`src/rtl/serial_adder.sv`:
```
// Bit-serial adder: one full-adder cell processes a+b+cin LSB first, WIDTH cycles per add.
// Optional macro SERIAL_ADDER_OVF_EN adds a registered signed-overflow output (ovf).
module serial_adder #(
    parameter int WIDTH = 8
) (
    input  logic             clk,
    input  logic             rst_n,
    input  logic             start,
    input  logic [WIDTH-1:0] a,
    input  logic [WIDTH-1:0] b,
    input  logic             cin,
    output logic             busy,
    output logic             done,
    output logic [WIDTH-1:0] sum,
    output logic             cout
`ifdef SERIAL_ADDER_OVF_EN
    ,
    output logic             ovf
`endif
);

    localparam int CNT_W = $clog2(WIDTH + 1);
    localparam logic [CNT_W-1:0] LAST_BIT = CNT_W'(WIDTH - 1);

    typedef enum logic [1:0] {
        S_IDLE = 2'd0,
        S_RUN  = 2'd1,
        S_DONE = 2'd2
    } state_t;

    state_t           r_state;
    state_t           w_state_nxt;
    logic             w_capture;
    logic             w_step;
    logic             w_last;

    logic [WIDTH-1:0] r_a;
    logic [WIDTH-1:0] r_b;
    logic             r_c;
    logic [WIDTH-1:0] r_res;
    logic [CNT_W-1:0] r_cnt;

    logic             w_ai;
    logic             w_bi;
    logic             w_p;
    logic             w_s;
    logic             w_c_nxt;
    logic [WIDTH-1:0] w_res_nxt;

    always_ff @(posedge clk or negedge rst_n) begin
        if (!rst_n) begin
            r_state <= S_IDLE;
        end else begin
            r_state <= w_state_nxt;
        end
    end

    always_comb begin
        w_state_nxt = r_state;
        w_capture   = 1'b0;
        w_step      = 1'b0;
        w_last      = 1'b0;
        case (r_state)
            S_IDLE: begin
                if (start) begin
                    w_capture   = 1'b1;
                    w_state_nxt = S_RUN;
                end
            end
            S_RUN: begin
                w_step = 1'b1;
                if (r_cnt == LAST_BIT) begin
                    w_last      = 1'b1;
                    w_state_nxt = S_DONE;
                end
            end
            S_DONE: begin
                w_state_nxt = S_IDLE;
            end
            default: begin
                w_state_nxt = S_IDLE;
            end
        endcase
    end

    assign busy = (r_state == S_RUN);
    assign done = (r_state == S_DONE);

    // Single full-adder cell; operand registers shift right so bit 0 is always the current bit.
    assign w_ai    = r_a[0];
    assign w_bi    = r_b[0];
    assign w_p     = w_ai ^ w_bi;
    assign w_s     = w_p ^ r_c;
    assign w_c_nxt = (w_ai & w_bi) | (r_c & w_p);

    always_comb begin
        w_res_nxt            = r_res >> 1;
        w_res_nxt[WIDTH-1]   = w_s;
    end

    always_ff @(posedge clk or negedge rst_n) begin
        if (!rst_n) begin
            r_a   <= '0;
            r_b   <= '0;
            r_c   <= 1'b0;
            r_res <= '0;
            r_cnt <= '0;
            sum   <= '0;
            cout  <= 1'b0;
        end else begin
            if (w_capture) begin
                r_a   <= a;
                r_b   <= b;
                r_c   <= cin;
                r_cnt <= '0;
            end else if (w_step) begin
                r_a   <= r_a >> 1;
                r_b   <= r_b >> 1;
                r_c   <= w_c_nxt;
                r_res <= w_res_nxt;
                r_cnt <= r_cnt + CNT_W'(1);
            end
            if (w_last) begin
                sum  <= w_res_nxt;
                cout <= w_c_nxt;
            end
        end
    end

`ifdef SERIAL_ADDER_OVF_EN
    // On the last step r_c is the carry into the MSB, w_c_nxt the carry out of it.
    always_ff @(posedge clk or negedge rst_n) begin
        if (!rst_n) begin
            ovf <= 1'b0;
        end else if (w_last) begin
            ovf <= r_c ^ w_c_nxt;
        end
    end
`endif

endmodule

```
`config.mk`:
```
export PLATFORM = ihp-sg13g2
export DESIGN_NAME = serial_adder
export DESIGN_NICKNAME = d
export VERILOG_FILES = /design/src/rtl/serial_adder.sv
export SDC_FILE = /design/constraint.sdc
export NUM_CORES = 1
export LEC_CHECK = 0
export ABC_AREA = 1
export BUFFER_PORTS_ARGS = -buffer_cell sg13g2_buf_2
export CORE_MARGIN = 22
export CORE_UTILIZATION = 55
export CTS_CLUSTER_DIAMETER = 30
export DETAILED_ROUTE_END_ITERATION = 8
export GPL_ROUTABILITY_DRIVEN = 0
export PLACE_DENSITY = 0.83
export SKIP_LAST_GASP = 1
export SLEW_MARGIN = 5
export SYNTH_ARGS = -nofsm -noshare
export SYNTH_HDL_FRONTEND = slang
export SYNTH_SLANG_ARGS = --single-unit
```
`constraint.sdc`:
```
create_clock -name clk -period 1.1 [get_ports clk]
set_input_delay 0.33 -clock clk [delete_from_list [all_inputs] [get_ports clk]]
set_output_delay 0.33 -clock clk [all_outputs]
set_load 0.05 [all_outputs]
```
Yosys cells after proc, flatten, opt, wreduce, memory -nomap -nowiden
Index checks and enable logic that the tools add are counted.
{"block": "op_classes", "muxes": 16, "n_eq_ne": 5, "bitwise": 6, "n_reduce_logical": 4, "add_sub_neg": 1}
{"op": "2-to-1 mux 8 bit", "count": 4}
{"op": "2-to-1 mux 4 bit", "count": 2}
{"op": "2-to-1 mux 1 bit", "count": 7}
{"op": "adder 4 x 1 -> 4 bit, second input constant", "count": 1}
{"op": "equality test 4 x 3 -> 1 bit, second input constant", "count": 1}
{"op": "2-to-1 mux 2 bit", "count": 2}
{"op": "one-hot mux 2 bit (2 select lines)", "count": 1}
{"op": "AND reduction 2 bit", "count": 2}
{"op": "AND 1 bit", "count": 2}
{"op": "equality test 2 x 1 -> 1 bit, second input constant", "count": 1}
{"op": "equality test 2 bit, second input constant", "count": 1}
{"op": "logical NOT 2 bit", "count": 1}
{"op": "inequality test 2 x 1 -> 1 bit, second input constant", "count": 1}
{"op": "inequality test 2 bit, second input constant", "count": 1}
{"op": "nonzero test 2 bit", "count": 1}
{"op": "XOR 1 bit", "count": 2}
{"op": "NOT 1 bit", "count": 1}
{"op": "OR 1 bit", "count": 1}
{"block": "totals", "register_bits": 40, "input_bits": 20, "elab_cells": 40}

Logic depth before layout (Yosys ltp)
Gate-level depths: netlist (run 1).
{"block": "depth", "word_depth": 5, "ltp_mapped": 8, "mapped_depth_nobuf": 7}

Worst setup path before layout (run 1)
OpenSTA, ideal clock, no wires.
{"block": "synth_timing", "kind": "reg2out", "startpoint": "register r_state[0]", "endpoint": "output port busy", "n_path_buf": 2, "path_stages_with_launch": 5, "slack_ns": 0.151, "t_required_ns": 0.770, "t_arrival_ns": 0.619, "cell_sequence": "dfrbpq_1 -> nand2_2 -> inv_2 -> buf_8 -> buf_2"}
{"block": "synth_between", "elab_chain_cells": 1}
{"element": "start, declared", "line_no": "31", "source": "state_t r_state;"}
{"element": "start signal, assigned", "line_no": "54", "source": "r_state <= w_state_nxt;"}
{"element": "equality test 2 x 1 -> 1 bit", "line_no": "86", "source": "assign busy = (r_state == S_RUN);"}
{"element": "end, declared", "line_no": "12", "source": "output logic busy,"}
No other way between the ends.

Worst setup path in the final report (run 1)
Same ends and word-level chain as after synthesis.

==> flow_summary.ini, run 1 <==
[worst_setup_path]
critPathKind = register to output port
r2r_cells = 5
reg2reg_to = sum[6]$_DFFE_PN0P_
cp.arrival_ps = 710
reg2reg_setup_slack_ps = 140
worst_setup_path_end_kind = output port
r2r-start = r_state[0]$_DFFE_PN0P_
startpoint_type = register
path_max_fanout = 7
cp.required_ps = 770

[clocking]
cts_tree = built
cts_inserted_buffers = 9
path_clk_slew_ps = 40
clock_sinks = 39
htree_levels = 3
clk_latency_ps = 220
cts_buffer_depth = 2
cts_root_buf = buf_4

[outcome]
outcome = finished clean

[route]
route.detailed.drc = 0
vias = 1312
drt_iter0_drc = 43
wire_per_inst_um = 21.04
vias_per_cell = 5.490
postRouteAntennaNets = 0
wl_um = 5029
first_pass_iters = 4

[hold_path]
hold_end = sum[0]$_DFFE_PN0P_
hold_class = register to register
hold_depth = 2
hp-start = sum[0]$_DFFE_PN0P_

[final_layout]
fin_util = 0.6684
multi_input_area_sq_um = 999.7
drive_above_1_share = 0.2134
antenna_cells = 0
area_delta_synth_final_pct = 15.04
regArea_sq_mm = 0.001911
nets = 260
fillCellCount = 270

[grt]
antenna_found_initial = 0
grtUsageTotal = 0.05284
grt_max_degree = 9
grt_pass1_vias = 1362
grt_overflow = 0
grt_pass1_wl_um = 8258

[die]
boundaryPins = 31
initial_core_util = 0.5810
die_x_um = 119.4
fp.dieArea_sq_mm = 0.01425
fp.dieH_um = 119.4
rows = 19
coreArea_sq_mm = 0.005378
taps = 0

[yosys]
syn-num-nets = 208
synth_seq_cells = 39
syn-cell-area_sq_mm = 0.003124
avgSynthCellArea_sq_um = 16.62
synth_ff_type = dfrbpq_1
syn_inst = 188
ys_types = 20
yosysSeqAreaShare = 0.6115
yosys_warnings = 1

[power]
p_per_area_mw_per_mm2 = 1446
power.leakage_nw = 132.3
vdd_drop_max_v = 0.01231

[sta]
fin_worst_skew_ps = 3.094
rsz0062_at_grt = no
tns_ps = 0
fmax_mhz = 966.0
slew_headroom = 0.9030
fanout_violations = 0
min_period_ps = 1035
hold_viol = 0
setup-violations-final = 0
worst_slew_pin_slew_ps = 243.2
slew_violations = 0
post-route-period-util = 0.9411

[placed_design]
io_buffers = 30
dpl.hpwl_um = 3826

[job]
cap_violations = 0
==> through the flow <==
step | worst slack [ps] | power (mW) | hold WS, ps | std cells | area, sq um
4_1_cts | 0.9320 | 5.232 | 286.7 | 239 | 3591
5_1_grt | 13.68 | 5.500 | 286.3 | 239 | 3594
6_report | 64.76 | 5.196 | 290.6 | 239 | 3594
3_5_place_dp | 100.4 | 4.587 | 280.3 | 229 | 3440
2_1_floorplan | 151.0 | 4.181 | 267.0 | 188 | 3124
3_3_place_gp | 115.7 | 4.546 | 277.5 | 229 | 3440
==> flip-flops by register name, summed over array words and instances (netlist names) <==
register,count
cout,1
r_a,8
r_b,8
r_c,1
r_cnt,4
r_res,7
r_state,2
sum,8
==> cells in the mapped netlist, types with 2 or more instances <==
| master | instances | area (sq um) |
|---|---|---|
| nand2_1 | 59 | 428.2 |
| a22oi_1 | 6 | 65.09 |
| nor2_1 | 10 | 72.58 |
| buf_2 | 2 | 18.14 |
| nor2_2 | 3 | 32.66 |
| nand3_1 | 18 | 163.3 |
| buf_8 | 2 | 47.17 |
| nand2_2 | 3 | 32.66 |
| a21oi_1 | 9 | 81.65 |
| nor3_1 | 2 | 18.14 |
| o21ai_1 | 7 | 63.50 |
| dfrbpq_1 | 39 | 1911 |
| nand2b_1 | 2 | 18.14 |
| inv_1 | 20 | 108.9 |
==> final cells by class <==
cell class,instances,area share
clock buffer,9,0.03635
clock inverter,1,0.001514
inverter,22,0.03635
multi-input combinational,121,0.2781
sequential,39,0.5315
timing repair buffer,47,0.1161
==> critical path: stages, from the launching register on <==
cell and delay (ps):
dfrbpq_1 220, nand2_2 100, inv_4 70, buf_8 100
==> placed cells by master, fill, tap and decap left out, drive strengths merged <==
cell type   n
nand2      62
o21ai       7
buf        56
dfrbpq     39
nand3      18
xnor2       1
a22oi       6
nand2b      2
a21oi       9
nor2b       1
nor3        2
nor2       13
inv        23
==> cells by family (layout without fill, tap and decap cells) <==
group,count (synthesis),in the layout,synth area share
DFF,39,39,0.6115
and+or+nand+nor,98,98,0.2480
buffers and inverters,28,79,0.06853
xor gates and xnor gates,1,1,0.004646
AOI/OAI and AO/OA,22,22,0.06730
==> power by group <==
part           internal [mW]  switching, mW
combinational          0.557           1.00
clock                  0.302          0.300
sequential              2.81          0.228
total                   3.66           1.53
==> metal layers <==
metal   share of wire  vias up  track usage  routed length (um)
Metal2           0.53      565       0.1298                2668
Metal5         0.0024        -            0                  12
Metal3           0.46       13      0.08680                2311
Metal1              -      730            -                   -
Metal4         0.0072        4            0                  36
==> worst max-delay path by stage <==
stage	start	end	slack, ps	depth (start not counted)
2_1_floorplan	r_state[0]$_DFFE_PN0P_	busy	150	4
3_3_place_gp	start	r_a[0]$_DFFE_PN0P_	120	6
3_5_place_dp	start	r_a[3]$_DFFE_PN0P_	100	7
4_1_cts	r_state[0]$_DFFE_PN0P_	busy	0.9	3
5_1_grt	r_state[0]$_DFFE_PN0P_	busy	10	3
6_report	r_state[0]$_DFFE_PN0P_	busy	60	3
==> timing repair <==
item / 4_1_cts / 5_1_grt
pin swaps: 0 / 0
setup buffers: 0 / 0
gates resized for setup: 2 / 1
hold buffers: 0 / 0
cloned: 0 / 0
setup endpoints to repair: 1 / 1
Note: power is estimated with default switching activity, not from simulation.
==> run 2, diff against run 1 <==
--- a/config.mk
+++ b/config.mk
@@ -7,12 +7,14 @@
 export LEC_CHECK = 0
 export ABC_AREA = 1
 export BUFFER_PORTS_ARGS = -buffer_cell sg13g2_buf_2
+export CELL_PAD_IN_SITES_DETAIL_PLACEMENT = 2
+export CELL_PAD_IN_SITES_GLOBAL_PLACEMENT = 2
 export CORE_MARGIN = 22
-export CORE_UTILIZATION = 55
+export CORE_UTILIZATION = 36
 export CTS_CLUSTER_DIAMETER = 30
 export DETAILED_ROUTE_END_ITERATION = 8
 export GPL_ROUTABILITY_DRIVEN = 0
-export PLACE_DENSITY = 0.83
+export PLACE_DENSITY = 0.82
 export SKIP_LAST_GASP = 1
 export SLEW_MARGIN = 5
 export SYNTH_ARGS = -nofsm -noshare
==> constraint.sdc (replaced) <==
create_clock -name clk -period 1.1 [get_ports clk]
set_input_delay 0.33 -clock clk [delete_from_list [all_inputs] [get_ports clk]]
set_output_delay 0.33 -clock clk [all_outputs]
set_load 0.005 [all_outputs]
==> flow_summary.ini, run 2 (synthesis gave the netlist of run 1 again) <==
[clocking]
cts_root_buf = buf_4
cts_setup_buffers = 0
htree_levels = 3
cts_buffer_depth = 2
path_clk_slew_ps = 40
clk_latency_ps = 230
cts_tree = built
clock_sinks = 39
cts_inserted_buffers = 9

[power]
p_per_area_mw_per_mm2 = 1380
power_frac_comb = 0.270
p_clk_frac = 0.125
internal_power_mw = 3.678
switching_share = 0.2662
p_sw_mw = 1.334
power.leakage_nw = 310.8
vdd_drop_max_v = 0.007750
seqPwrFrac = 0.606

[sta]
slew_violations = 0
min_period_ps = 1008
rsz0062_at_grt = no
tns_ps = 0
hold_viol = 0
holdWs_ps = 276.7
setup-violations-final = 0
worst_slew_pin_slew_ps = 239.8
fanout_violations = 0
slew_headroom = 0.9044
post-route-period-util = 0.9162
fmax_mhz = 992.3
fin_worst_skew_ps = 3.705

[route]
first_pass_iters = 2
route.detailed.drc = 0
wl_um = 6254
drt_iter0_drc = 77
wire_per_inst_um = 26.06
vias_per_cell = 5.621
postRouteAntennaNets = 0
vias = 1349

[worst_setup_path]
critPathKind = register to output port
worst_path_most_repeated_cell = inv_4
slowest_delay_ps = 190
worst_setup_path_end_kind = output port
crit_chain = inv_4, nand2_2, inv_4, buf_2
r2r-start = r_state[1]$_DFFE_PN0P_
path_max_fanout = 8
startpoint_type = register
cp.arrival_ps = 680
critical_path.slowest_cell = dfrbpq_1
reg2reg_setup_slack_ps = 100
cp.required_ps = 770
reg2reg_to = sum[3]$_DFFE_PN0P_
r2r_cells = 6

[final_layout]
top_regs = r_a: 8 flops, r_b: 8 flops, sum: 8 flops
nets = 261
antenna_cells = 0
layout_common_cells = nand2_1 (59), dfrbpq_1 (38), buf_2 (36), inv_1 (21), nand3_1 (18)
fillCellCount = 567
final_common_cell = nand2_1
area_delta_synth_final_pct = 16.26
drive_above_1_share = 0.2375

[die]
rows = 24
die_x_um = 137.2
fp.dieArea_sq_mm = 0.01881
fp.dieH_um = 137.2
boundaryPins = 31
coreArea_sq_mm = 0.008404
taps = 0
initial_core_util = 0.3718

[grt]
grt_pass1_vias = 1525
grt_pass1_wl_um = 10100
grt_max_degree = 9
grtUsageTotal = 0.04902
grt_overflow = 0
antenna_found_initial = 0

[placed_design]
dpl.hpwl_um = 4933
io_buffers = 30

[hold_path]
hp-start = a[7]
hold_depth = 3
hold_end = r_a[7]$_DFFE_PN0P_
hold_class = primary input to register

[job]
cap_violations = 0

[outcome]
outcome = finished clean
[run 2: routing by layer]
layer | wire, um | up-vias | global-route usage
Metal5 | 0 | - | 0
Metal4 | 0 | 0 | 0
Metal3 | 2474 | 0 | 0.06602
Metal2 | 3779 | 613 | 0.1397
Metal1 | - | 736 | -
[run 2: area by class of cell]
| type | count | area [sq um] | area share |
|---|---|---|---|
| clock inverters | 1 | 5.443 | 0.001499 |
| repair buffers | 48 | 453.6 | 0.1249 |
| flip-flops and latches | 39 | 1912 | 0.5265 |
| clock buffers | 9 | 130.6 | 0.03596 |
| inverters | 22 | 130.6 | 0.03596 |
| multi-input cells | 121 | 999.7 | 0.2752 |
[run 2: worst max-delay path, delay by kind of cell, from the launching register on]
kind | cells | cell delay, ps
buf+inv | 3 | 200
flops | 1 | 190
simple gates | 1 | 70
[run 2: worst max path at each step]
stage | endpoint | from | depth (start not counted) | slack (ps)
floorplan | r_a[0]$_DFFE_PN0P_ | start | 6 | 200
global placement | r_b[4]$_DFFE_PN0P_ | start | 7 | 90
detailed placement | r_a[1]$_DFFE_PN0P_ | start | 7 | 20
CTS | busy | r_state[0]$_DFFE_PN0P_ | 3 | 40
global route | busy | r_state[0]$_DFFE_PN0P_ | 3 | 30
finish | busy | r_state[1]$_DFFE_PN0P_ | 4 | 90
[run 2: stage by stage]
| stage | instance area, sq um | worst slack [ps] | instances | util | total power, mW |
|---|---|---|---|---|---|
| CTS | 3631 | 39.15 | 240 | 0.4320 | 5.075 |
| finish | 3632 | 92.21 | 240 | 0.4322 | 5.012 |
| detailed placement | 3491 | 19.41 | 230 | 0.4154 | 4.430 |
| global placement | 3491 | 86.68 | 230 | 0.4154 | 4.343 |
| global route | 3632 | 31.13 | 240 | 0.4322 | 5.340 |
| floorplan | 3124 | 198.5 | 188 | - | 3.896 |
[run 2: what timing repair did]
action,4_1_cts,5_1_grt
hold buffers,0,0
gates cloned,0,0
endpoints found under the setup margin,1,1
pin swaps,0,0
resized for setup,1,1
[run 2: power groups by stage]
stage               registers [mW]  logic (mW)  clock network, mW
floorplan                     3.00       0.895                  0
global placement              3.03        1.31                  0
detailed placement            3.07        1.37                  0
CTS                           3.04        1.39              0.642
global route                  3.09        1.56              0.692
finish                        3.04        1.35              0.624
